$ cat src/rtl/dma_pkg.sv
// Shared definitions for the DMA read-data path: skid buffer state encoding
// and default beat/counter widths.
package dma_pkg;

   typedef enum logic [1:0] {
      EMPTY = 2'd0,
      BUSY  = 2'd1,
      FULL  = 2'd2
   } skid_state_t;

   localparam int DMA_DW = 32;
   localparam int DMA_CW = 8;

endpackage

$ cat src/rtl/dma_clk_gate_ctrl.sv
// Clock-gate qualifier for the downstream data register. It counts
// consecutive idle cycles (buffer empty and no incoming beat). It drops
// clk_gen once the count reaches IDLE_CYC.
// clk_gen is launched from the falling edge, so it only changes while clk is
// low and the downstream AND gate sees no glitch.
module dma_clk_gate_ctrl #(
   parameter int IDLE_CYC = 4
) (
   input  logic clk,
   input  logic resetn,
   input  logic buf_empty,
   input  logic s_valid,
   output logic clk_gen
);

   localparam int IW = $clog2(IDLE_CYC + 1);
   localparam logic [IW-1:0] IDLE_MAX = IW'(IDLE_CYC);

   logic [IW-1:0] idle_cnt_reg;
   logic          gate_req;
   logic          clk_gen_reg;

   // Idle counter: saturates at IDLE_CYC, any activity clears it
   always_ff @(posedge clk or negedge resetn) begin
      if (!resetn) begin
         idle_cnt_reg <= '0;
      end else if (buf_empty && !s_valid) begin
         if (idle_cnt_reg != IDLE_MAX) begin
            idle_cnt_reg <= idle_cnt_reg + IW'(1);
         end
      end else begin
         idle_cnt_reg <= '0;
      end
   end

   // An incoming beat re-enables the clock immediately, without waiting for the counter
   assign gate_req = (idle_cnt_reg != IDLE_MAX) | s_valid;

   // Capture the request on the falling edge so clk_gen only moves while clk is low
   always_ff @(negedge clk or negedge resetn) begin
      if (!resetn) begin
         clk_gen_reg <= 1'b1;
      end else begin
         clk_gen_reg <= gate_req;
      end
   end

   assign clk_gen = clk_gen_reg;

endmodule

$ cat src/rtl/dma_rd_skid.sv
// Two-entry skid buffer between the AXI4 R channel and the DMA's
// enable-loaded data registers. The main register drives m_*, and the skid
// register catches the beat that arrives while downstream stalls.
// s_ready is registered, so m_ready has no combinational path to s_ready.
// Optional feature: define DMA_RD_SKID_CLK_GATE_EN to enable idle-based
// gating of clk_gen. Otherwise clk_gen is tied high.
module dma_rd_skid
   import dma_pkg::*;
#(
   parameter int DW       = DMA_DW,
   parameter int CW       = DMA_CW,
   parameter int IDLE_CYC = 4
) (
   input  logic          clk,
   input  logic          resetn,
   input  logic          s_valid,
   output logic          s_ready,
   input  logic [DW-1:0] s_data,
   input  logic          s_last,
   output logic          m_valid,
   input  logic          m_ready,
   output logic [DW-1:0] m_data,
   output logic          m_last,
   output logic          ld_en,
   output logic          clk_gen,
   output logic [CW-1:0] beat_cnt,
   output logic          pkt_done
);

   skid_state_t   state_reg, state_next;
   logic [DW-1:0] main_data_reg, main_data_next;
   logic          main_last_reg, main_last_next;
   logic [DW-1:0] skid_data_reg, skid_data_next;
   logic          skid_last_reg, skid_last_next;
   logic          m_valid_reg, m_valid_next;
   logic          s_ready_reg, s_ready_next;
   logic [CW-1:0] beat_cnt_reg, beat_cnt_next;
   logic          pkt_done_reg, pkt_done_next;
   logic          in_hs;
   logic          out_hs;

   assign in_hs  = s_valid & s_ready_reg;
   assign out_hs = m_valid_reg & m_ready;

   // Next-state and datapath steering for the main/skid registers
   always_comb begin
      state_next     = state_reg;
      main_data_next = main_data_reg;
      main_last_next = main_last_reg;
      skid_data_next = skid_data_reg;
      skid_last_next = skid_last_reg;
      case (state_reg)
         EMPTY: begin
            if (in_hs) begin
               main_data_next = s_data;
               main_last_next = s_last;
               state_next     = BUSY;
            end
         end
         BUSY: begin
            if (in_hs && out_hs) begin
               main_data_next = s_data;
               main_last_next = s_last;
            end else if (in_hs) begin
               skid_data_next = s_data;
               skid_last_next = s_last;
               state_next     = FULL;
            end else if (out_hs) begin
               state_next = EMPTY;
            end
         end
         FULL: begin
            if (out_hs) begin
               main_data_next = skid_data_reg;
               main_last_next = skid_last_reg;
               state_next     = BUSY;
            end
         end
         default: begin
            state_next = EMPTY;
         end
      endcase
      m_valid_next = (state_next != EMPTY);
      s_ready_next = (state_next != FULL);
   end

   // Per-burst beat counter: last beat clears it, otherwise count up and saturate
   always_comb begin
      beat_cnt_next = beat_cnt_reg;
      pkt_done_next = out_hs & main_last_reg;
      if (out_hs) begin
         if (main_last_reg) begin
            beat_cnt_next = '0;
         end else if (beat_cnt_reg != {CW{1'b1}}) begin
            beat_cnt_next = beat_cnt_reg + CW'(1);
         end
      end
   end

   // State, storage and status registers; reset discards any buffered beats
   always_ff @(posedge clk or negedge resetn) begin
      if (!resetn) begin
         state_reg     <= EMPTY;
         main_data_reg <= '0;
         main_last_reg <= 1'b0;
         skid_data_reg <= '0;
         skid_last_reg <= 1'b0;
         m_valid_reg   <= 1'b0;
         s_ready_reg   <= 1'b0;
         beat_cnt_reg  <= '0;
         pkt_done_reg  <= 1'b0;
      end else begin
         state_reg     <= state_next;
         main_data_reg <= main_data_next;
         main_last_reg <= main_last_next;
         skid_data_reg <= skid_data_next;
         skid_last_reg <= skid_last_next;
         m_valid_reg   <= m_valid_next;
         s_ready_reg   <= s_ready_next;
         beat_cnt_reg  <= beat_cnt_next;
         pkt_done_reg  <= pkt_done_next;
      end
   end

   assign s_ready  = s_ready_reg;
   assign m_valid  = m_valid_reg;
   assign m_data   = main_data_reg;
   assign m_last   = main_last_reg;
   assign ld_en    = out_hs;
   assign beat_cnt = beat_cnt_reg;
   assign pkt_done = pkt_done_reg;

`ifdef DMA_RD_SKID_CLK_GATE_EN
   dma_clk_gate_ctrl #(
      .IDLE_CYC (IDLE_CYC)
   ) u_clk_gate_ctrl (
      .clk       (clk),
      .resetn    (resetn),
      .buf_empty (state_reg == EMPTY),
      .s_valid   (s_valid),
      .clk_gen   (clk_gen)
   );
`else
   assign clk_gen = 1'b1;
`endif

endmodule

$ cat config.mk
export PLATFORM = ihp-sg13g2
export DESIGN_NAME = dma_rd_skid
export DESIGN_NICKNAME = d
export VERILOG_FILES = /design/src/rtl/dma_pkg.sv /design/src/rtl/dma_clk_gate_ctrl.sv /design/src/rtl/dma_rd_skid.sv
export SDC_FILE = /design/constraint.sdc
export NUM_CORES = 1
export LEC_CHECK = 0
export ABC_AREA = 0
export BUFFER_PORTS_ARGS = -buffer_cell sg13g2_buf_2
export CAP_MARGIN = 25
export CORE_MARGIN = 20
export CORE_UTILIZATION = 23
export DETAILED_ROUTE_END_ITERATION = 8
export GPL_ROUTABILITY_DRIVEN = 0
export PLACE_DENSITY_LB_ADDON = 0.08
export RECOVER_POWER = 25
export SLEW_MARGIN = 20
export SYNTH_ARGS = -nofsm -noshare
export SYNTH_HDL_FRONTEND = slang
export SYNTH_SLANG_ARGS = --single-unit
$ cat constraint.sdc
create_clock -name clk -period 2 [get_ports clk]
set_input_delay 0.1 -clock clk [delete_from_list [all_inputs] [get_ports clk]]
set_output_delay 0.1 -clock clk [all_outputs]
set_load 0.005 [all_outputs]
# Word level (Yosys, flattened, before mapping)
# Cells that the tools add are included.
# totals
elab_cells,45
out_inout_bits,46
in_bits,37
regBits,79
# op_classes
reduce_logical,8
bitwise,4
eq_ne,7
addsub,1
muxes,16
# ops
cell,n
$mux 32,3
$pmux 32 s3,1
$mux 8,2
$mux 2,5
$add 8x1->8 const B,1
$ne 2x2->1 const B,4
$ne 8x8->1 const B,1
$pmux 2 s3,1
$reduce_and 4->1,1
$reduce_bool 2->1,2
$and 1x1->1,3
$mux 1,3
$pmux 1 s3,1
$reduce_and 3->1,1
$reduce_bool 3->1,1
$eq 2x1->1 const B,1
$eq 2x2->1 const B,1
$logic_not 2->1,1
$reduce_and 2->1,1
$logic_and 1x1->1,1
$not 1->1,1

# Depth between registers and ports, before layout
# Gate-level depths: netlist of the first run.
# depth
word_depth,6
mapped_depth,6
depth_no_buf,4

# Worst setup path after synthesis of the first run
# No wires, ideal clock.
# synth_path
path_kind,reg2reg
startpoint,register state_reg[1]
endpoint,register main_last_reg (netlist: m_last)
path_stages_with_launch,6
required_time_ns,1.878
synth_period_minus_slack_ns,0.959
setup_time_ns,0.122
arrival_ns,0.837
slack_ns,1.041
path_buffers,1
path_cell_list,dfrbpq_1 > nand3b_1 > a21oi_2 > nor2_2 > buf_8 > mux2_1
# synth_between
elab_chain_cells,3
word_cells_on_any_way,9
classes_between,5 x eq/ne; 1 x mux; 3 x reduce/logical
# synth_lines
element,line_no,rtl
from (decl),dma_rd_skid.sv:30,"skid_state_t state_reg, state_next;"
from (signal assigned),dma_rd_skid.sv:113,state_reg <= state_next;
$eq 2x1->1 (tied with other cells),dma_rd_skid.sv:52,case (state_reg)
$ne 2x2->1 (no source line) or $reduce_bool 3->1 (tied branches),n/a,
$reduce_and 4->1 (no source line),n/a,
to (signal assigned),dma_rd_skid.sv:115,main_last_reg <= main_last_next;
to (decl),dma_rd_skid.sv:32,"logic main_last_reg, main_last_next;"
# Parallel ways exist; a longest one is shown, timed or not.
# A chain may end at the register's enable or synchronous reset.

# Worst setup path after layout of the first run
# layout_path
startpoint,register state_reg[1]
endpoint,register main_data_reg[1] (netlist: m_data[1])
# layout_between
elab_chain_cells,3
word_cells_on_any_way,9
classes_between,5 x eq/ne; 1 x mux; 3 x reduce/logical
# layout_lines
element,line_no,rtl
$eq 2x1->1 (tied with other cells),dma_rd_skid.sv:52,
$ne 2x2->1 (no source line) or $reduce_bool 3->1 (tied branches),n/a,
$reduce_and 4->1 (no source line),n/a,
to (signal assigned),dma_rd_skid.sv:114,main_data_reg <= main_data_next;
to (decl),dma_rd_skid.sv:31,"logic [DW-1:0] main_data_reg, main_data_next;"
# Parallel ways exist; a longest one is shown, timed or not.

==> results of run 1 <==
[cell usage after synthesis, types with 2 or more instances]
master	number	area (sq um)
a21oi_1	4	36.3
a22oi_1	4	43.4
buf_1	3	21.8
buf_2	2	18.1
buf_4	2	29.0
buf_8	7	165
dfrbpq_1	79	3870
inv_1	4	21.8
mux2_1	96	1740
mux2_2	3	59.9
nand2_1	6	43.5
nand3_1	9	81.6
nand3b_1	2	25.4
nand4_1	3	32.7
nor2_1	5	36.3
nor2b_1	3	27.2
nor3_1	3	27.2
or2_1	2	18.1
or4_1	3	43.5
[cells in the final DEF, fill, tap and decap left out, drive strengths merged]
cell type    Yosys  final
a21o             1      1
a21oi            5      5
a22oi            4      4
and3             1      1
and4             1      1
buf             14    129
dfrbpq          79     79
dlygate4sd3      0     31
inv              5      6
mux2            99     99
nand2            7      7
nand3            9      9
nand3b           2      2
nand4            3      3
nor2             6      6
nor2b            3      3
nor3             4      4
nor4             1      1
or2              3      3
or4              4      4
tiehi            1      1
[through the flow]
stage	area [sq um]	power, mW	util	cells
final	8480	6.95	0.311	399
after CTS	8480	7.08	0.311	399
after global placement	7220	5.29	0.265	350
after detailed placement	7220	5.29	0.265	350
after floorplan	6490	4.69	-	252
after global routing	8480	7.32	0.311	399
[power by group through the flow]
stage                     combinational, mW  clock [mW]  sequential [mW]
after floorplan                        1.23           0             3.46
after global placement                 1.74           0             3.55
after detailed placement               1.75           0             3.54
after CTS                              1.78        1.76             3.54
after global routing                   1.90        1.82             3.60
final                                  1.72        1.71             3.52
[worst max-delay path, delay by kind of cell, from the launching register on]
kind / cells / cell delay, ns
simple gates: 2 / 0.35
buf+inv: 2 / 0.41
compound gates: 1 / 0.09
flops: 1 / 0.21
mux: 1 / 0.18
[layer usage]
| metal | wire length [um] | track usage |
|---|---|---|
| Metal2 | 6800 | 0.100 |
| Metal3 | 6740 | 0.0795 |
| Metal4 | 28 | 0 |
| Metal5 | 0 | 0 |
[worst paths after layout]
path                              start                end  slack (ns)  cells past startpoint
setup / recovery           state_reg[1]          m_data[1]        0.64                      6
hold / removal               s_data[16]  skid_data_reg[16]        0.01                      2
setup reg to reg           state_reg[1]          m_data[1]        0.64                      6
hold reg to reg               m_data[9]          m_data[9]        0.31                      1
max in group asynchronous        resetn         m_data[31]        1.32                      3
min in group asynchronous        resetn   skid_data_reg[3]        0.15                      1
[cells by family (layout without fill, tap and decap cells)]
family,count (synthesis),count (layout),share of synthesized area
buffers and inverters,19,166,0.0405
flip-flops,79,79,0.596
multiplexers,99,99,0.278
AO/OA/AOI/OAI,10,10,0.0165
AND/OR/NAND/NOR,44,44,0.0677
other,1,1,0.00112
[cell type report]
cell class,count,area (sq um),share of cell area
clock buffer,17,749,0.0884
clock inverter,1,5.44,0.000642
inverter,5,29.0,0.00342
multi-input combinational,153,2350,0.277
sequential,79,3870,0.457
tie,1,7.26,0.000856
timing repair buffer,143,1470,0.173
[timing repair]
| item | 4_1_cts | 5_1_grt |
|---|---|---|
| hold buffers | 31 | 0 |
| gates resized for setup | 0 | 0 |
| hold endpoints to repair | 31 | 0 |
==> key figures, run 1 <==
Pwr
  • Switching Share: 0.208
  • Clock Power Share: 0.246
  • Gate power share: 0.248
  • Internal: about 5.5 mW
  • Worst vdd ir: ~8400 uV
  • Pwr/cell area: a little over 800 mW/mm^2
  • Leak: 1240 nW
  • Flop pwr share: 0.506
  • Switching pwr: around 1.4 mW

Detailed routing
  • Routed Wire Length: about 14000 um
  • DRC: 0
  • Post-route ant nets: 0
  • Via density: ~5.9
  • First-pass DRT Iterations: 4
  • DR vias: between 2000 and 2500
  • Initial drt markers: 74
  • Wire per inst: between 30 and 40 um

Final layout
  • P&R area growth vs syn: 30.6%
  • Share of cells above drive strength 1: 0.273
  • # diodes: 0
  • Fill count: between 1500 and 2000
  • Nets: 437

Synth
  • Seq cells post-synth: 79
  • Unique masters post-synth: 31
  • Yosys warns: 1
  • Synthesized area per cell: approximately 26 sq um
  • Post-synthesis sequential area ratio: 0.596
  • Synthesized Nets: ~290
  • Syn Inst Count: 252
  • Post-Synthesis Cell Area: between 0.006 and 0.007 sq mm
  • Top FF cell, synth: dfrbpq_1

Setup path
  • Crit path max fanout: 8
  • Crit-path slowest cell: nor2_2
  • Worst-path cell chain: nand3b_1 -> a21oi_2 -> nor2_2 -> buf_2 -> buf_2 -> mux2_1
  • Startpoint types: register
  • Most used cell, CP: buf_2
  • Critical path data arrival time: 1.54 ns
  • Crit Path Category: reg2reg
  • CP max stage delay: ~0.23 ns
  • Critical path required time: around 2.2 ns
  • Critical Path End Type: register

Global route
  • Vias in the first global route: roughly 2700
  • GRT Total Usage: 0.0445
  • First-pass GRT wire length: slightly above 20000 um
  • Overflow after GRT: 0
  • Initial antenna violation count: 0
  • Pin count of the biggest net entering global routing: 17

STA
  • Final number of max-transition violations: 0
  • Worst hold slack: 0.0138 ns
  • Final worst clock skew: about 0.0021 ns
  • Max_slew headroom: 0.876
  • Post-layout min period: ~1.4 ns
  • Final hold vios: 0
  • Final WS setup: 0.644 ns
  • Slew at the pin with the worst max-slew slack: just over 0.3 ns
  • Setup TNS: 0 ns
  • # setup viols final: 0
  • Fmax achieved: between 0.7 and 0.8 GHz
  • RSZ-0062 raised after global routing: false
  • Fin crit share: 0.678
  • Pins over their fanout limit: 1

Clocking
  • Clock buffer count from CTS: 17
  • CTS max path bufs: 2
  • CTS tree: built
  • Post-CTS Setup Inserts: 0
  • Root Driver: buf_8
  • Clk sinks: 79
  • H-tree Lvls: 4
  • Clock slew at reported path FFs: 0.03 ns
  • Clk Latency, worst-skew pair: 0.30 ns

Floorplan
  • Area of the die: 0.0432 sq mm
  • Core Area: approximately 0.027 sq mm
  • TAP cells: 0
  • Initial Util: 0.238
  • Num rows: 43
  • Die height: 208 um
  • Die X: approximately 210 um
  • I/O Pins: between 80 and 90

Place
  • DP HPWL: 10300 um
  • Post-Place Worst Slack: slightly above 0.6 ns
  • Port buffer count: a little over 80

Min path
  • Hold Path Class: in2reg

Run
  • Max Cap Violations: 0

Status
  • Failing checks: max-fanout violations
  • Outcome: complete, but fails checks
Note: power is estimated with default switching activity, not from simulation.
==> inputs of run 2 (changes only) <==
==> constraint.sdc (replaced) <==
create_clock -name clk -period 1.1 [get_ports clk]
set_input_delay 0.055 -clock clk [delete_from_list [all_inputs] [get_ports clk]]
set_output_delay 0.055 -clock clk [all_outputs]
set_load 0.005 [all_outputs]
==> key figures, run 2 (synthesized netlist as in run 1, its figures left out) <==
Status
  • Outcome: complete, but fails checks
  • Failing checks: max-fanout violations

STA
  • Final number of max-transition violations: 0 (unchanged)
  • Final hold vios: 0 (unchanged)
  • Fmax achieved: 0.961 GHz (+30%)
  • # setup viols final: 0 (unchanged)
  • Worst hold slack: 0.0979 ns (+0.0841 ns)
  • Final WS setup: 0.0589 ns (-0.585 ns)
  • Post-layout min period: 1.04 ns (-0.315 ns)
  • Fin crit share: 0.946 (+0.268)
  • Pins over their fanout limit: 1 (unchanged)
  • Slew at the pin with the worst max-slew slack: 0.259 ns (-0.0515 ns)
  • Max_slew headroom: 0.897 (+0.0205)
  • Final worst clock skew: 0.00342 ns (+0.00127 ns)

Floorplan
  • TAP cells: 0 (unchanged)
  • I/O Pins: 83 (unchanged)
  • Num rows: 43 (unchanged)
  • Die height: 208 um (unchanged)
  • Area of the die: 0.0432 sq mm (unchanged)
  • Core Area: 0.0272 sq mm (unchanged)
  • Die X: 208 um (unchanged)
  • Initial Util: 0.238 (unchanged)

Pwr
  • Leak: 1220 nW (-1.3%)
  • Pwr/cell area: 1470 mW/mm^2 (+79%)
  • Worst vdd ir: 9890 uV (+18%)

Detailed routing
  • Wire per inst: 31.9 um (-6.1%)
  • First-pass DRT Iterations: 4 (unchanged)
  • DR vias: 2414 (+3.1%)
  • DR top layer: Metal4
  • Routed Wire Length: 13400 um (-0.94%)
  • Initial drt markers: 55 (-26%)
  • Metal4 wire len: 12 um (-57%)
  • Metal2 wire length: 6540 um (-3.8%)
  • Post-route ant nets: 0 (unchanged)
  • Via density: 5.73 (-2.3%)
  • WL Metal3: 6890 um (+2.2%)
  • DRC: 0 (unchanged)

Setup path
  • Crit Path Category: reg2reg
  • Worst-path cell chain: inv_1 -> nand2_1 -> buf_4 -> buf_1 -> mux2_1 -> mux2_2
  • CP max stage delay: 0.21 ns (-0.02 ns)
  • CP top delay family: buffers and inverters
  • Critical path required time: 1.28 ns (-0.90 ns)
  • Startpoint types: register
  • Critical path data arrival time: 1.22 ns (-0.32 ns)
  • Crit-path slowest cell: dfrbpq_1
  • Crit path max fanout: 8 (unchanged)
  • Buffers and inverters on the worst path: 3 (+1)
  • Critical Path End Type: register
  • R2R Setup Slk: 0.06 ns (-0.58 ns)

Clocking
  • Clk sinks: 79 (unchanged)
  • Clock buffer count from CTS: 17 (unchanged)
  • CTS tree: built
  • Clk Latency, worst-skew pair: 0.30 ns (about the same)
  • CTS max path bufs: 2 (unchanged)
  • H-tree Lvls: 4 (unchanged)
  • Clock slew at reported path FFs: 0.03 ns (about the same)
  • Root Driver: buf_8

Min path
  • Hold Path Class: in2async

Place
  • Placed insts: 362 (+3.4%)
  • DP HPWL: 10300 um (-0.32%)
  • Port buffer count: 81 (unchanged)
  • Post-Place Worst Slack: 0.0460 ns (-0.570 ns)
  • Placed cell areas: 0.00751 sq mm (+4.0%)

Global route
  • Overflow after GRT: 0 (unchanged)
  • Initial antenna violation count: 0 (unchanged)
  • Vias in the first global route: 2859 (+5.1%)
  • GRT Total Usage: 0.0437 (-0.000843)
  • Pin count of the biggest net entering global routing: 17 (unchanged)
  • First-pass GRT wire length: 19900 um (-1.5%)

Final layout
  • Nets: 459 (+5.0%)
  • Most frequent cells in the layout: mux2_1, buf_2, dfrbpq_1, dlygate4sd3_1, buf_1
  • Post-layout util: 0.326 (+0.0147)
  • Leading cell type in the layout, fill and taps excluded: mux2_1
  • Share of cells above drive strength 1: 0.304 (+0.0309)
  • Multi-input logic area: 0.00236 sq mm (+0.31%)
  • P&R area growth vs syn: 36.8%
  • # diodes: 0 (unchanged)
  • Design Area, Final: 0.00888 sq mm (+4.7%)
  • Register area: 0.00387 sq mm (about the same)
  • Fill count: 1735 (-1.2%)
  • Final std cells w/o fill: 421 (+5.5%)

Run
  • Max Cap Violations: 0 (unchanged)
-- run 2: cell count changes in the layout (fill, tap and decap cells not counted) --
cell           previous run  this run
buf_2                    82        84
dfrbpq_2                  0         1
dfrbpq_1                 79        78
buf_4                     0         4
buf_8                     1        12
nor3_1                    3         2
nor3_2                    1         2
buf_1                    30        33
dlygate4sd3_1            31        33
-- run 2: area by class of cell --
class	count	area share
sequential	79	0.436
multi-input combinational	153	0.265
timing repair buffer	165	0.209
clock buffer	17	0.0844
inverter	5	0.00327
tie	1	0.000818
clock inverter	1	0.000613
-- run 2: where the power goes --
group	switching (mW)	internal (mW)
logic	1.21	2.33
registers	0.503	5.85
clock network	0.947	2.18
total	2.66	10.4
-- run 2: worst paths after layout --
path                                    from                 to  depth (start not counted)
min reg2reg                skid_data_reg[10]  skid_data_reg[10]                          1
min                                   resetn  skid_data_reg[28]                          1
max                             state_reg[0]         m_data[23]                          6
min in group clk                     m_ready       state_reg[0]                          4
max reg2reg                     state_reg[0]         m_data[23]                          6
max in group asynchronous             resetn         m_data[17]                          3
-- run 2: stage by stage --
step                setup TNS, ns  total power [mW]
global placement                0              9.92
CTS                             0              13.2
floorplan                       0              8.53
finish                          0              13.0
detailed placement              0              9.91
global route             -0.00541              13.7
-- run 2: timing repair --
action	in CTS	in global routing
gates resized for setup	0	3
hold endpoints to repair	33	0
setup buffers	0	8
hold buffers	33	0
setup endpoints to repair	0	26
-- run 2: per-layer routing --
| layer | vias up | track usage |
|---|---|---|
| Metal5 | - | 0 |
| Metal4 | 0 | 0 |
| Metal3 | 4 | 0.0821 |
| Metal2 | 1095 | 0.0932 |
| Metal1 | 1315 | - |
==> inputs of run 3 (changes only) <==
--- a/config.mk
+++ b/config.mk
@@ -10,8 +10,10 @@
 export CAP_MARGIN = 25
 export CORE_MARGIN = 20
 export CORE_UTILIZATION = 23
+export CTS_BUF_LIST = sg13g2_buf_8
 export DETAILED_ROUTE_END_ITERATION = 8
 export GPL_ROUTABILITY_DRIVEN = 0
+export MAX_ROUTING_LAYER = Metal4
 export PLACE_DENSITY_LB_ADDON = 0.08
 export RECOVER_POWER = 25
 export SLEW_MARGIN = 20
==> key figures, run 3 (synthesized netlist as in run 1, its figures left out) <==
Global route
  • Vias in the first global route: 2725 (-4.7%)
  • GRT Total Usage: 0.0596 (+0.0159)
  • GR peak layer: Metal2
  • Pin count of the biggest net entering global routing: 17 (unchanged)
  • Metal3 track demand over resource: 0.0819 (-0.000242)
  • Initial antenna violation count: 0 (unchanged)
  • Overflow after GRT: 0 (unchanged)
  • First-pass GRT wire length: 19600 um (-1.8%)
  • Metal2 usage: 0.0906 (-0.00259)
  • Global Route Metal4 Usage: 0 (unchanged)

Clocking
  • Clock buffer count from CTS: 17 (unchanged)
  • CTS max path bufs: 2 (unchanged)
  • H-tree Lvls: 4 (unchanged)
  • Clk Latency, worst-skew pair: 0.23 ns (-0.07 ns)
  • Post-CTS Hold Buffers: 0 (-100%)
  • Root Driver: buf_8
  • Clock slew at reported path FFs: 0.03 ns (about the same)
  • Clk sinks: 79 (unchanged)
  • CTS tree: built

Setup path
  • Critical path launch point: state_reg[0]
  • Crit Path Category: reg2reg
  • Critical Path End Type: register
  • Critical path required time: 1.21 ns (-0.07 ns)
  • Critical path data arrival time: 1.16 ns (-0.06 ns)
  • R2R Setup Slk: 0.06 ns (about the same)
  • Crit path max fanout: 7 (-1)
  • CP endpoint: m_data[24]
  • Reg-to-reg endpoint: m_data[24]
  • FF-to-FF path depth: 6 (unchanged)
  • Startpoint types: register
  • Reg-to-Reg Start: state_reg[0]

Final layout
  • Register area: 0.00387 sq mm (unchanged)
  • Nets: 425 (-7.4%)
  • Share of cells above drive strength 1: 0.331 (+0.0267)
  • Final std cells w/o fill: 387 (-8.1%)
  • Most frequent cells in the layout: mux2_1, buf_2, dfrbpq_1, buf_1, buf_8
  • Multi-input logic area: 0.00236 sq mm (unchanged)
  • Leading cell type in the layout, fill and taps excluded: mux2_1
  • # diodes: 0 (unchanged)
  • P&R area growth vs syn: 23.2%
  • Fill count: 1807 (+4.1%)

STA
  • Pins over their fanout limit: 1 (unchanged)
  • Final worst clock skew: 0.00265 ns (-0.000774 ns)
  • Slew at the pin with the worst max-slew slack: 0.252 ns (-0.00742 ns)
  • Max_slew headroom: 0.900 (+0.00296)
  • Fin crit share: 0.950 (+0.00333)
  • Fmax achieved: 0.957 GHz (-0.35%)
  • Setup TNS: 0 ns (unchanged)
  • # setup viols final: 0 (unchanged)
  • Worst hold slack: 0.0234 ns (-0.0745 ns)
  • Final WS setup: 0.0552 ns (-0.00366 ns)
  • Final hold vios: 0 (unchanged)
  • Post-layout min period: 1.04 ns (+0.00366 ns)
  • Final number of max-transition violations: 0 (unchanged)

Place
  • Port buffer count: 81 (unchanged)
  • DP HPWL: 10300 um (unchanged)
  • Post-Place Worst Slack: 0.0460 ns (unchanged)
  • Placed insts: 362 (unchanged)

Pwr
  • Power Total: 11.7 mW (-10%)
  • Worst vdd ir: 12400 uV (+26%)
  • Leak: 1250 nW (+2.5%)
  • Pwr/cell area: 1470 mW/mm^2 (about the same)

Detailed routing
  • Metal2 wire length: 6480 um (-0.90%)
  • Initial drt markers: 64 (+16%)
  • DRC: 0 (unchanged)
  • DR vias: 2306 (-4.5%)
  • Via density: 5.96 (+3.9%)
  • Routed Wire Length: 13400 um (-0.27%)
  • Post-route ant nets: 0 (unchanged)
  • Metal4 wire len: 11 um (-8.3%)
  • Wire per inst: 34.6 um (+8.5%)
  • First-pass DRT Iterations: 4 (unchanged)
  • WL Metal3: 6910 um (+0.33%)

Floorplan
  • Area of the die: 0.0432 sq mm (unchanged)
  • TAP cells: 0 (unchanged)
  • I/O Pins: 83 (unchanged)
  • Initial Util: 0.238 (unchanged)
  • Core Area: 0.0272 sq mm (unchanged)
  • Die height: 208 um (unchanged)
  • Die X: 208 um (unchanged)
  • Num rows: 43 (unchanged)

Run
  • Max Cap Violations: 0 (unchanged)

Status
  • Outcome: complete, but fails checks
  • Failing checks: max-fanout violations

Min path
  • Hold Path Class: in2reg
==> run 3: cell types whose count changed in the layout (fill, tap and decap cells not counted) <==
cell | previous run | this run
buf_8 | 12 | 29
buf_4 | 4 | 3
dlygate4sd3_1 | 33 | 0
buf_1 | 33 | 32
buf_16 | 16 | 0
==> run 3: power by group <==
part / internal, mW / total, mW / switching, mW
logic: 2.27 / 3.48 / 1.21
clock network: 1.13 / 1.89 / 0.761
registers: 5.85 / 6.36 / 0.506
==> run 3: what timing repair did <==
| item | in CTS | in global routing |
|---|---|---|
| setup buffers | 0 | 7 |
| setup endpoints to repair | 0 | 28 |
| resized for setup | 0 | 5 |
| endpoints found under the hold margin | 0 | 0 |
==> run 3: how the worst min path moves through the flow <==
stage,from,to,slack (ns),depth (start not counted)
floorplan,resetn,beat_cnt[0],0.15,0
global route,s_data[26],skid_data_reg[26],0.003,2
CTS,s_data[15],skid_data_reg[15],0.004,2
detailed placement,s_data[26],skid_data_reg[26],0.26,2
finish,s_data[26],skid_data_reg[26],0.02,2
global placement,s_data[1],skid_data_reg[1],0.25,2
==> run 3: per-layer routing <==
layer	up-vias	part of all wire
Metal1	1249	-
Metal2	1053	0.48
Metal3	4	0.52
Metal4	0	0.00082
Metal5	-	0
==> run 3: per-stage QoR <==
step           utilization  instance area [sq um]
4_1_cts              0.291                   7920
3_3_place_gp         0.276                   7510
3_5_place_dp         0.276                   7510
2_1_floorplan            -                   6490
6_report             0.293                   7990
5_1_grt              0.293                   7990
==> run 3: worst max-delay path, stage by stage, from the launching register on <==
cell and delay (ns):
dfrbpq_1 0.20, inv_1 0.06, nand2_1 0.16, buf_8 0.14, buf_2 0.12, mux2_1 0.13, mux2_2 0.13
==> run 3: final cells by class <==
type | count | area share
clock buffers | 17 | 0.0502
clock inverters | 1 | 0.000681
inverters | 5 | 0.00363
multi-input cells | 153 | 0.295
flip-flops and latches | 79 | 0.485
tie cells | 1 | 0.000908
repair buffers | 131 | 0.165
